File: src/rtl/vram_arbiter.sv
// Bus-master / video-fetch arbiter for a single-port VRAM plus palette RAM.
// The bus master always wins VRAM; its reads return exactly one cycle after the strobe.
module vram_arbiter #(
    parameter int          VRAM_AW  = 17,
    parameter logic [18:0] PAL_BASE = 19'h40000,
    parameter int          PAL_AW   = 9
) (
    input  logic               clk,
    input  logic               rst,
    input  logic [18:0]        bm_addr,
    input  logic [7:0]         bm_wrdata,
    input  logic               bm_strobe,
    input  logic               bm_write,
    output logic [7:0]         bm_rddata,
    input  logic               vid_req,
    input  logic [VRAM_AW-1:0] vid_addr,
    output logic               vid_ack,
    output logic [7:0]         vid_rddata,
    output logic               vid_valid,
    output logic [VRAM_AW-1:0] vram_addr,
    output logic [7:0]         vram_wrdata,
    output logic               vram_we,
    output logic               vram_en,
    input  logic [7:0]         vram_rddata,
    output logic [PAL_AW-1:0]  pal_addr,
    output logic [7:0]         pal_wrdata,
    output logic               pal_we,
    output logic               pal_en,
    input  logic [7:0]         pal_rddata
);

    typedef enum logic [1:0] {
        TAG_NONE = 2'd0,
        TAG_VRAM = 2'd1,
        TAG_PAL  = 2'd2,
        TAG_UNM  = 2'd3
    } tag_t;

    localparam logic [18-PAL_AW:0] PAL_TAG = PAL_BASE[18:PAL_AW];

    tag_t       r_tag;
    logic       r_vid_pend;
    logic [7:0] r_bm_hold;

    logic       w_bm_vram;
    logic       w_bm_pal;
    logic       w_vid_ack;
    logic [7:0] w_ret_data;
    tag_t       w_next_tag;

    assign w_bm_vram = bm_strobe && (bm_addr[18:VRAM_AW] == '0);
    assign w_bm_pal  = bm_strobe && (bm_addr[18:PAL_AW] == PAL_TAG);
    // A bus-master VRAM access defers video by a cycle, which also gives write-before-read ordering.
    assign w_vid_ack = !rst && vid_req && !w_bm_vram;

    assign vram_en     = !rst && (w_bm_vram || vid_req);
    assign vram_we     = !rst && w_bm_vram && bm_write;
    assign vram_addr   = w_bm_vram ? bm_addr[VRAM_AW-1:0] : vid_addr;
    assign vram_wrdata = bm_wrdata;
    assign vid_ack     = w_vid_ack;

    assign pal_en     = !rst && w_bm_pal;
    assign pal_we     = !rst && w_bm_pal && bm_write;
    assign pal_addr   = bm_addr[PAL_AW-1:0];
    assign pal_wrdata = bm_wrdata;

    always_comb begin
        w_next_tag = TAG_NONE;
        if (bm_strobe && !bm_write) begin
            if (w_bm_vram)     w_next_tag = TAG_VRAM;
            else if (w_bm_pal) w_next_tag = TAG_PAL;
            else               w_next_tag = TAG_UNM;
        end
    end

    always_comb begin
        w_ret_data = 8'h00;
        case (r_tag)
            TAG_VRAM: w_ret_data = vram_rddata;
            TAG_PAL:  w_ret_data = pal_rddata;
            default:  w_ret_data = 8'h00;
        endcase
    end

    always_ff @(posedge clk) begin
        if (rst) begin
            r_tag      <= TAG_NONE;
            r_vid_pend <= 1'b0;
            r_bm_hold  <= 8'h00;
        end else begin
            r_tag      <= w_next_tag;
            r_vid_pend <= w_vid_ack;
            if (r_tag != TAG_NONE) r_bm_hold <= w_ret_data;
        end
    end

    // Returns are gated by rst so an in-flight read never escapes while reset is applied.
    assign bm_rddata  = rst ? 8'h00 : ((r_tag != TAG_NONE) ? w_ret_data : r_bm_hold);
    assign vid_valid  = !rst && r_vid_pend;
    assign vid_rddata = (!rst && r_vid_pend) ? vram_rddata : 8'h00;

endmodule

File: config.mk
export PLATFORM = ihp-sg13g2
export DESIGN_NAME = vram_arbiter
export DESIGN_NICKNAME = d
export VERILOG_FILES = /design/src/rtl/vram_arbiter.sv
export SDC_FILE = /design/constraint.sdc
export NUM_CORES = 1
export LEC_CHECK = 0
export ABC_AREA = 1
export ABC_CLOCK_PERIOD_IN_PS = 800
export BUFFER_PORTS_ARGS = -buffer_cell sg13g2_buf_2
export CAP_MARGIN = 15
export CORE_MARGIN = 22
export CORE_UTILIZATION = 35
export DETAILED_ROUTE_END_ITERATION = 8
export PLACE_DENSITY = 0.85
export REMOVE_ABC_BUFFERS = 1
export SETUP_SLACK_MARGIN = 0.2
export SLEW_MARGIN = 15
export SYNTH_ARGS = -nofsm -noshare
export SYNTH_HDL_FRONTEND = slang
export SYNTH_SLANG_ARGS = --single-unit
File: constraint.sdc
create_clock -name clk -period 0.8 [get_ports clk]
set_clock_uncertainty 0.15 [all_clocks]
set_input_delay 0.12 -clock clk [delete_from_list [all_inputs] [get_ports clk]]
set_output_delay 0.12 -clock clk [all_outputs]
set_load 0.005 [all_outputs]
Word level (Yosys, flattened, before mapping):

Index checks and enable logic that the tools add are counted.
Widths: inputs -> output; s select.

* bitwise gates (word level): 1
* muxes and demuxes: 7
* reductions and logical operators: 19
* equality and inequality tests: 3

Operators by type and width (count)
* $mux 8: 3
* $mux 17: 1
* $pmux 8 s2: 1
* $logic_and 1x1->1: 11
* $eq 10x10->1 const B: 1
* $logic_not 1->1: 3
* $reduce_or 3->1: 1
* $eq 2x1->1 const B: 1
* $eq 2x2->1 const B: 1
* $logic_not 2->1: 1
* $mux 1: 2
* $reduce_bool 2->1: 1
* $reduce_or 2->1: 1
* $logic_or 1x1->1: 1
* $not 1->1: 1

* word-level logic and storage cells: 34
* bits in registers: 11
* output and inout port bits: 64
* input port bits: 65

Depth between registers and ports, before layout:

Gate-level depths: netlist of run 1.

* word-level depth: 4
* gate-level depth with buffers: 6
* gate-level depth less buffers: 6

Worst setup path after synthesis of run 1:

Ideal clock, no wire load.

* path type: input to output
* start point: input port bm_strobe
* end point: output port vram_addr[14]
* buffers on the path: 1
* stages: 5
* data arrival time: 0.540 ns
* path slack: -0.010 ns
* required time: 0.530 ns
* path through: inv_2 -> nor2_2 -> nand2_2 -> buf_4 -> mux2_1

* cells in the longest elaborated chain, start to end: 2

Ends and longest elaborated chain
* start: declaration: line 12 `input logic bm_strobe,`
* $logic_and 1x1->1: line 51 `assign w_bm_vram = bm_strobe && (bm_addr[18:VRAM_AW] == '0);`
* $mux 17: line 58 `assign vram_addr = w_bm_vram ? bm_addr[VRAM_AW-1:0] : vid_addr;`
* end: declaration: line 20 `output logic [VRAM_AW-1:0] vram_addr,`

No other way between the ends.

Worst setup path after layout of run 1:

* start point: register r_tag[1]
* end point: output port bm_rddata[3]

* cells in the longest elaborated chain, start to end: 4
* elaborated cells on any way between the ends: 6
* those cells by class: eq/ne (2); mux (3); reduce/logical (1)

Ends and longest elaborated chain
* start: declaration: line 41 `tag_t r_tag;`
* start signal: assignment: line 91 `r_tag <= w_next_tag;`
* $eq 2x2->1 or $eq 2x1->1 (tied branches): line 78 `case (r_tag)`
* $pmux 8 s2: line 78
* $mux 8 * (2 in a row): line 98 `assign bm_rddata = rst ? 8'h00 : ((r_tag != TAG_NONE) ? w_ret_data : r_bm_hold);`
* end: declaration: line 14 `output logic [7:0] bm_rddata,`

Every way passes the cells marked *; elsewhere a longest branch is shown, timed or not.

==> impl_results.md, run 1 <==
- Largest area contributor in the netlist: dfrbpq_1
- Post-DP HPWL: 5810 um
- Die Y: 112 um
- Area taken by multi-input logic gates: 925 sq um
- Actual slew at the worst max-slew pin: 223 ps
- Metal3 Routed Length: 3990 um
- # setup viols final: 47
- RSZ-0062 raised after global routing: yes
- Metal4 WL: 103 um
- Fin. Hold Viols: 1
- Setup WS post-layout: -309 ps
- Wire per inst: 27.9 um
- Post-synthesis cell count: 127
- Top-area cell type share of the netlist area: 33.0%
- Clk slew on worst S/H paths: 60 ps
- DRT Pass-1 Iters: 4
- Max Clk Rate: 901 MHz
- Outcome: complete, but fails checks
- DR iter-0 viols: 102
- Residual DRC: 0
- Worst min path class: in2reg
- Synth warn: 1
- Sequential area share after synthesis: 33.0%
- Pwr per Cell Area: 450 nW/um^2
- Net Sw Frac: 21.7%
- Share of cells above drive strength 1: 63.2%
- Total Wirelength: 7290 um
- Clock Tree Buf Depth: 2
- Overflow after GRT: 0
- Fillcell total: 210
- Final layout net count: 327
- Diodes inserted: 0
- IO Count: 129
- Crit-path cells: inv_2, nor2_2, buf_8, a22oi_1, a21oi_2, buf_2
- CTS Buf Count: 3
- Worst Setup End Kind: primary output
- Yosys reg bits: 11
- Final ANT Viol Nets: 0
- Comb power frac: 32.2%
- Die area: 12600 sq um
- Part of the power in registers: 54.4%
- Failing checks: hold timing, setup timing
- Leakage: 105 nW
- Worst skew pair latency: 170 ps
- Hold_ws: -2.64 ps
- Metal2 wire length: 3200 um
- Avg Inst Size Synth: 12.9 sq um
- Most common cell after layout, fill and taps aside: buf_2
- Critical-path top delay cell: dfrbpq_2
- Placed Area: 2630 sq um
- Root buf cell: buf_2
- CP Buf/Inv Count: 3
- CP max stage delay: 220 ps
- # rows: 17
- Fin crit share: 139%
- Total GRT Usage: 7.36%
- Commonest cells after routing, fill and taps aside: buf_2, buf_1, mux2_1
- Vias/cell: 4.79
- Relative slew slack: 91.1%
- Vias: 1250
- Clock power share: 13.4%
- Switching pwr: 0.310 mW
- Reg area: 543 sq um
- First-pass GRT wire length: 9660 um
- Vias in the first global route: 1305
- Top Family by Delay on Critical Path: flip-flops
- Top cells by area, synth: dfrbpq_1, mux2_1, buf_1
- Syn-to-layout area delta: 94.8%
- Crit start category: flip-flop
- CP required: 530 ps
- Max_cap viols: 0
- Netlist cell types: 18
- WP data arrival: 840 ps
- Starting density of the core: 37.3%
- Final worst path period need: 1110 ps
- Int Pwr: 1.12 mW
- Critical-path maximum fanout: 8
- Final Slew Violations: 0
- Largest net degree at the start of global routing: 9
- Area of the mapped netlist: 1630 sq um
- Uppermost layer routed: Metal4
- Initial antenna violation count: 0
- Setup CP Type: reg2out
- Tot Pwr: 1.43 mW
- Die width: 112 um
- CTS Sinks: 11
- Core area: 4380 sq um
- Tapcells: 0
- Max-fanout violation count: 0
- CTS tree: built
- Port-buffer cells: 104
- Design area: 3180 sq um
- Setup TNS: -9060 ps
- Routability cong.: 0.688
- H-Tree Depth: 1
- VDD IR max: 2220 uV
## routing by layer
layer / vias up / global-route usage (%)
Metal1: 658 / -
Metal3: 20 / 14.2
Metal2: 572 / 15.3
Metal5: - / 0
Metal4: 0 / 0
## final cells by class
cell class	instances	area share (%)
timing repair buffer	148	47.0
multi-input combinational	74	29.1
sequential	11	17.1
inverter	13	3.31
tie	11	2.51
clock buffer	3	0.856
clock inverter	1	0.171
## tightest hold or removal path, cell delays in order
cell     delay, ps
buf_2           60
nand2_1         40
a21oi_2         60
## registers in the layout, indices dropped and copies added (netlist names)
name / flops
r_bm_hold: 8
r_tag: 2
r_vid_pend: 1
## power by group through the flow
stage | sequential (mW) | clock, mW | combinational [mW]
2_1_floorplan | 0.788 | 0 | 0.113
3_3_place_gp | 0.788 | 0 | 0.351
6_report | 0.778 | 0.192 | 0.460
3_5_place_dp | 0.789 | 0 | 0.359
4_1_cts | 0.777 | 0.195 | 0.404
5_1_grt | 0.777 | 0.215 | 0.489
## synthesized netlist by cell type
cell / count
nor3_1: 4
a21oi_1: 10
tiehi: 1
buf_1: 26
a22oi_1: 8
nor2_1: 5
o21ai_1: 3
nor2b_1: 9
nand2_1: 14
nand2_2: 1
mux2_1: 14
inv_1: 12
nor2_2: 4
inv_2: 1
buf_4: 1
buf_8: 1
dfrbpq_1: 11
nand3_1: 2
## cell families after synthesis
group / share of synthesized area (%)
AO/OA/AOI/OAI: 12.5
buffers and inverters: 18.3
flip-flops: 33.0
AND/OR/NAND/NOR: 20.1
multiplexers: 15.6
other: 0.445
## through the flow
stage	instances	setup WS [ps]	utilization, %
after global placement	239	-163	60.1
after detailed placement	239	-185	60.1
final	261	-309	72.6
after global routing	261	-385	72.6
after CTS	252	-350	66.7
after floorplan	109	-116	-
## worst paths after layout
path	from	endpoint	slack [ps]	depth (start not counted)
min	pal_rddata[7]	r_bm_hold[7]	-3	3
min reg2reg	r_bm_hold[7]	r_bm_hold[7]	240	2
max reg2reg	r_tag[1]	r_bm_hold[1]	-290	8
max	r_tag[1]	bm_rddata[3]	-310	6
## what timing repair did
action,in CTS,in global routing
endpoints found under the setup margin,50,50
setup buffers,9,9
pin swaps,11,14
resized for setup,31,31
hold endpoints to repair,2,1
(Power assumes the default switching activity.)
==> run 2, diff against run 1 <==
--- a/config.mk
+++ b/config.mk
@@ -12,10 +12,12 @@
 export CORE_MARGIN = 22
 export CORE_UTILIZATION = 35
 export DETAILED_ROUTE_END_ITERATION = 8
-export PLACE_DENSITY = 0.85
+export HOLD_SLACK_MARGIN = 0.06
+export PLACE_DENSITY = 0.82
 export REMOVE_ABC_BUFFERS = 1
 export SETUP_SLACK_MARGIN = 0.2
 export SLEW_MARGIN = 15
 export SYNTH_ARGS = -nofsm -noshare
 export SYNTH_HDL_FRONTEND = slang
 export SYNTH_SLANG_ARGS = --single-unit
+export TNS_END_PERCENT = 30
==> run 2 against run 1 <==
The flow finishes with violations (setup timing). Global-route usage is 0.12 points lower. First-iteration DRC count is 42% lower. Count of clock-buffer cells in the layout stayed put. Die area stayed put. Final cell count is 2.3% lower. Maximum frequency is 2.5% lower. Final area is 5.4% lower. Critical path depth stayed put. Critical endpoint is now bm_rddata[7]. Largest cell class unchanged.
==> impl_results.md, run 2 (synthesized netlist as in run 1, its figures left out) <==
- Outcome: complete, but fails checks
- Failing checks: setup timing
- Max FFs per register: 8 (unchanged)
- Worst skew pair latency: 160 ps (about the same)
- Tot Pwr: 1.40 mW (-1.9%)
- Placed Area: 2630 sq um (-0.21%)
- DR iter-0 viols: 59 (-42%)
- Fin. Hold Viols: 0 (-1)
- First-pass GRT wire length: 9680 um (+0.22%)
- Final ANT Viol Nets: 0 (unchanged)
- Commonest cells after routing, fill and taps aside: buf_2, buf_1, mux2_1
- Initial antenna violation count: 0 (unchanged)
- Clk slew on worst S/H paths: 60 ps (about the same)
- Core area: 4380 sq um (unchanged)
- Residual DRC: 0 (unchanged)
- Die Y: 112 um (unchanged)
- Overflow after GRT: 0 (unchanged)
- Starting density of the core: 37.3% (unchanged)
- Actual slew at the worst max-slew pin: 195 ps (-27.3 ps)
- Critical-path maximum fanout: 8 (unchanged)
- Wire per inst: 27.1 um (-3.0%)
- Syn-to-layout area delta: 84.3%
- Design area: 3010 sq um (-5.4%)
- Root buf cell: buf_2
- Setup CP Type: reg2out
- Clock Tree Buf Depth: 2 (unchanged)
- Diodes inserted: 0 (unchanged)
- Setup WS post-layout: -338 ps (-28.8 ps)
- DRT Pass-1 Iters: 4 (unchanged)
- RSZ-0062 raised after global routing: yes
- Die width: 112 um (unchanged)
- Final Slew Violations: 0 (unchanged)
- Final worst path period need: 1140 ps (+28.8 ps)
- Max-fanout violation count: 0 (unchanged)
- Port-buffer cells: 104 (unchanged)
- IO Count: 129 (unchanged)
- Max_cap viols: 0 (unchanged)
- Hold_ws: 4.51 ps (+7.15 ps)
- # setup viols final: 47 (unchanged)
- Top flop regs: r_bm_hold (8), r_tag (2), r_vid_pend (1)
- Finished Layout Cells: 255 (-2.3%)
- Routability cong.: 0.655 (-4.9%)
- Fillcell total: 213 (+1.4%)
- VDD IR max: 7590 uV (+240%)
- Finished Core Util: 68.7% (-3.9 points)
- Vias in the first global route: 1340 (+2.7%)
- Fin crit share: 142% (+3.6 points)
- Relative slew slack: 92.2% (+1.1 points)
- Tapcells: 0 (unchanged)
- Placed cells: 237 (-0.84%)
- Post-DP HPWL: 5780 um (-0.50%)
- Pwr per Cell Area: 466 nW/um^2 (+3.7%)
- Top reg by flops: r_bm_hold
- Worst min path class: in2reg
- Max Clk Rate: 879 MHz (-2.5%)
- Total Wirelength: 6910 um (-5.3%)
- Share of cells above drive strength 1: 59.6% (-3.6 points)
- Most common cell after layout, fill and taps aside: buf_2
- Leakage: 113 nW (+7.9%)
- Pre-CTS setup slack: -195 ps (-9.97 ps)
- CTS Buf Count: 3 (unchanged)
- CTS Sinks: 11 (unchanged)
- # rows: 17 (unchanged)
- Final layout net count: 321 (-1.8%)
- H-Tree Depth: 1 (unchanged)
- Crit start category: flip-flop
- Die area: 12600 sq um (unchanged)
- Worst Setup End Kind: primary output
- Setup TNS: -9750 ps (-685 ps)
- Vias: 1194 (-4.5%)
- CP required: 530 ps (about the same)
- Vias/cell: 4.68 (-2.2%)
- Largest net degree at the start of global routing: 9 (unchanged)
- CTS tree: built
- WP data arrival: 870 ps (+30 ps)
- Total GRT Usage: 7.23% (-0.12 points)
[run 2: cell count changes in the layout (fill, tap and decap cells not counted), sizes merged]
cell / before / now
buf: 151 / 145
[run 2: critical path, stage by stage, from the launching register on]
cell and delay, ps:
dfrbpq_2 200, buf_1 70, nor2_2 60, buf_8 90, a22oi_1 70, a21oi_1 100, buf_2 100
[run 2: layout make-up]
type / count / area [sq um] / area share (%)
sequential: 11 / 543 / 18.0
inverter: 13 / 92.5 / 3.07
multi-input combinational: 74 / 889 / 29.5
clock buffer: 3 / 27.2 / 0.904
tie: 11 / 79.8 / 2.65
timing repair buffer: 142 / 1370 / 45.6
clock inverter: 1 / 5.44 / 0.181
[run 2: what timing repair did]
action,4_1_cts,5_1_grt
hold endpoints to repair,5,4
gates resized for setup,21,21
pin swaps,12,16
cloned,0,0
endpoints found under the setup margin,50,50
setup buffers,8,6
[run 2: per-layer routing]
layer,vias to the layer above,wire length [um],track usage [%],share of wire (%)
Metal5,-,0,0,0
Metal4,0,111,0,1.6
Metal3,26,4020,14.7,58
Metal1,647,-,-,-
Metal2,521,2780,14.1,40
[run 2: path summary, 6_finish.rpt]
kind                            slack [ps]  cells after the start           from            to
worst max register to register        -310                      9       r_tag[0]  r_bm_hold[1]
worst max-delay path                  -340                      6       r_tag[0]  bm_rddata[7]
worst min register to register         240                      2   r_bm_hold[4]  r_bm_hold[4]
worst min-delay path                     5                      3  pal_rddata[4]  r_bm_hold[4]
[run 2: where the power goes]
| group | internal, mW | switching [mW] |
|---|---|---|
| registers | 0.771 | 0.00591 |
| clock network | 0.0787 | 0.112 |
| logic | 0.253 | 0.182 |
| total | 1.10 | 0.300 |
==> run 3, diff against run 2 <==
--- a/config.mk
+++ b/config.mk
@@ -13,7 +13,8 @@
 export CORE_UTILIZATION = 35
 export DETAILED_ROUTE_END_ITERATION = 8
 export HOLD_SLACK_MARGIN = 0.06
-export PLACE_DENSITY = 0.82
+export PLACE_DENSITY = 0.81
+export RECOVER_POWER = 25
 export REMOVE_ABC_BUFFERS = 1
 export SETUP_SLACK_MARGIN = 0.2
 export SLEW_MARGIN = 15
==> run 3 against run 2 <==
The flow finishes with violations (hold timing, setup timing). Critical path type unchanged. Die area did not move. Count of clock-buffer cells in the layout did not move. Register-to-register slack improved by 110 ps. Non-clock buffer count fell by 2. Clock power barely moved. Maximum frequency rose by 0.86%. Combinational power fell by 5.3%. Sequential cell count did not move. Routed wire length fell by 4.0%.
==> impl_results.md, run 3 (synthesized netlist as in run 1, its figures left out) <==
- CP required: 530 ps (about the same)
- Outcome: complete, but fails checks
- Pwr per Cell Area: 466 nW/um^2 (about the same)
- Vias in the first global route: 1323 (-1.3%)
- Failing checks: hold timing, setup timing
- Finished Core Util: 67.7% (-1.0 points)
- H-Tree Depth: 1 (unchanged)
- First-pass GRT wire length: 9480 um (-2.0%)
- Overflow after GRT: 0 (unchanged)
- Leakage: 116 nW (+2.9%)
- Switching pwr: 0.292 mW (-2.7%)
- Critical-path maximum fanout: 8 (unchanged)
- Tapcells: 0 (unchanged)
- Relative slew slack: 93.0% (+0.78 points)
- Starting density of the core: 37.3% (unchanged)
- Clock Tree Buf Depth: 2 (unchanged)
- Final layout net count: 319 (-0.62%)
- Commonest cells after routing, fill and taps aside: buf_2, buf_1, mux2_1
- Diodes inserted: 0 (unchanged)
- # rows: 17 (unchanged)
- Fin. Hold Viols: 2 (+2)
- Crit start category: flip-flop
- Worst min path class: in2reg
- Vias: 1205 (+0.92%)
- Net Sw Frac: 21.1% (-0.27 points)
- Max-fanout violation count: 0 (unchanged)
- IO Count: 129 (unchanged)
- Wire per inst: 26.2 um (-3.2%)
- Clock power share: 14.0% (+0.4 points)
- Setup WS post-layout: -329 ps (+9.74 ps)
- Setup CP Type: reg2out
- Post-DP HPWL: 5680 um (-1.7%)
- Total Wirelength: 6630 um (-4.0%)
- Hold_ws: -8.71 ps (-13.2 ps)
- Final ANT Viol Nets: 0 (unchanged)
- Part of the power in registers: 56.3% (+0.9 points)
- Max_cap viols: 0 (unchanged)
- Final Slew Violations: 0 (unchanged)
- CTS Buf Count: 3 (unchanged)
- Worst skew pair latency: 160 ps (about the same)
- DR iter-0 viols: 41 (-31%)
- Tot Pwr: 1.38 mW (-1.5%)
- Routability cong.: 0.636 (-2.9%)
- Design area: 2960 sq um (-1.5%)
- Worst Setup End Kind: primary output
- CTS tree: built
- Core area: 4380 sq um (unchanged)
- Top reg by flops: r_bm_hold
- Int Pwr: 1.09 mW (-1.2%)
- Fin crit share: 141% (-1.2 points)
- Port-buffer cells: 104 (unchanged)
- Comb power frac: 29.8% (-1.2 points)
- Pre-CTS setup slack: -168 ps (+26.7 ps)
- CTS Sinks: 11 (unchanged)
- Largest net degree at the start of global routing: 9 (unchanged)
- Total GRT Usage: 7.09% (-0.15 points)
- Initial antenna violation count: 0 (unchanged)
- Die Y: 112 um (unchanged)
- Most common cell after layout, fill and taps aside: buf_2
- Max FFs per register: 8 (unchanged)
- Actual slew at the worst max-slew pin: 176 ps (-19.5 ps)
- Vias/cell: 4.76 (+1.7%)
- RSZ-0062 raised after global routing: yes
- VDD IR max: 6590 uV (-13%)
- # setup viols final: 48 (+2.1%)
- Max Clk Rate: 886 MHz (+0.86%)
- Placed Area: 2620 sq um (-0.28%)
- Die area: 12600 sq um (unchanged)
- Top flop regs: r_bm_hold (8), r_tag (2), r_vid_pend (1)
- WP data arrival: 860 ps (about the same)
- Final worst path period need: 1130 ps (-9.74 ps)
- Syn-to-layout area delta: 81.6%
- DRT Pass-1 Iters: 4 (unchanged)
- Fillcell total: 217 (+1.9%)
- Share of cells above drive strength 1: 60.1% (+0.47 points)
- Clk slew on worst S/H paths: 60 ps (about the same)
- Die width: 112 um (unchanged)
- Residual DRC: 0 (unchanged)
- Root buf cell: buf_2
[run 3: cell types whose count changed in the layout (fill, tap and decap cells not counted), moves of 2 or more]
cell / previous run / this run
buf_4: 0 / 2
buf_8: 7 / 4
buf_1: 29 / 27
nand2_1: 8 / 10
nor2b_1: 4 / 2
nor2b_2: 5 / 7
nand2_2: 7 / 5
[run 3: path summary, 6_finish.rpt]
path	from	to	slack (ps)	cells past startpoint
setup / recovery	r_tag[0]	bm_rddata[5]	-330	6
hold / removal	pal_rddata[7]	r_bm_hold[7]	-9	3
setup reg to reg	r_tag[0]	r_bm_hold[5]	-200	7
hold reg to reg	r_bm_hold[7]	r_bm_hold[7]	220	2
[run 3: metal layers]
layer,routed length (um),share of wire [%],global-route usage [%]
Metal4,73,1.1,0
Metal3,4060,61,15.0
Metal5,0,0,0
Metal2,2500,38,13.0
[run 3: power groups by stage]
stage | clock network [mW] | registers [mW] | logic, mW
after floorplan | 0 | 0.788 | 0.113
after global placement | 0 | 0.789 | 0.349
after detailed placement | 0 | 0.790 | 0.356
after CTS | 0.199 | 0.778 | 0.379
after global routing | 0.227 | 0.776 | 0.443
final | 0.193 | 0.778 | 0.412
[run 3: worst max-delay path, cell delays in order (launching register included)]
cell	delay, ps
dfrbpq_2	210
buf_1	80
nor2_2	70
buf_8	90
a22oi_1	70
a21oi_2	90
buf_2	90
[run 3: timing repair]
item	CTS	global route
pin swaps	10	13
gates resized for setup	18	23
endpoints found under the setup margin	50	50
setup buffers	8	4
endpoints found under the hold margin	7	6
[run 3: through the flow]
step / instances / setup TNS [ps]
3_3_place_gp: 237 / -5190
6_report: 253 / -8240
3_5_place_dp: 237 / -5520
2_1_floorplan: 109 / -2200
4_1_cts: 249 / -7850
5_1_grt: 253 / -10630
[run 3: cell type report]
| class | instances | area, sq um | share of cell area, % |
|---|---|---|---|
| clock inverter | 1 | 5.44 | 0.184 |
| timing repair buffer | 140 | 1330 | 44.7 |
| sequential | 11 | 543 | 18.3 |
| multi-input combinational | 74 | 893 | 30.1 |
| inverter | 13 | 90.7 | 3.06 |
| tie | 11 | 79.8 | 2.69 |
| clock buffer | 3 | 27.2 | 0.918 |
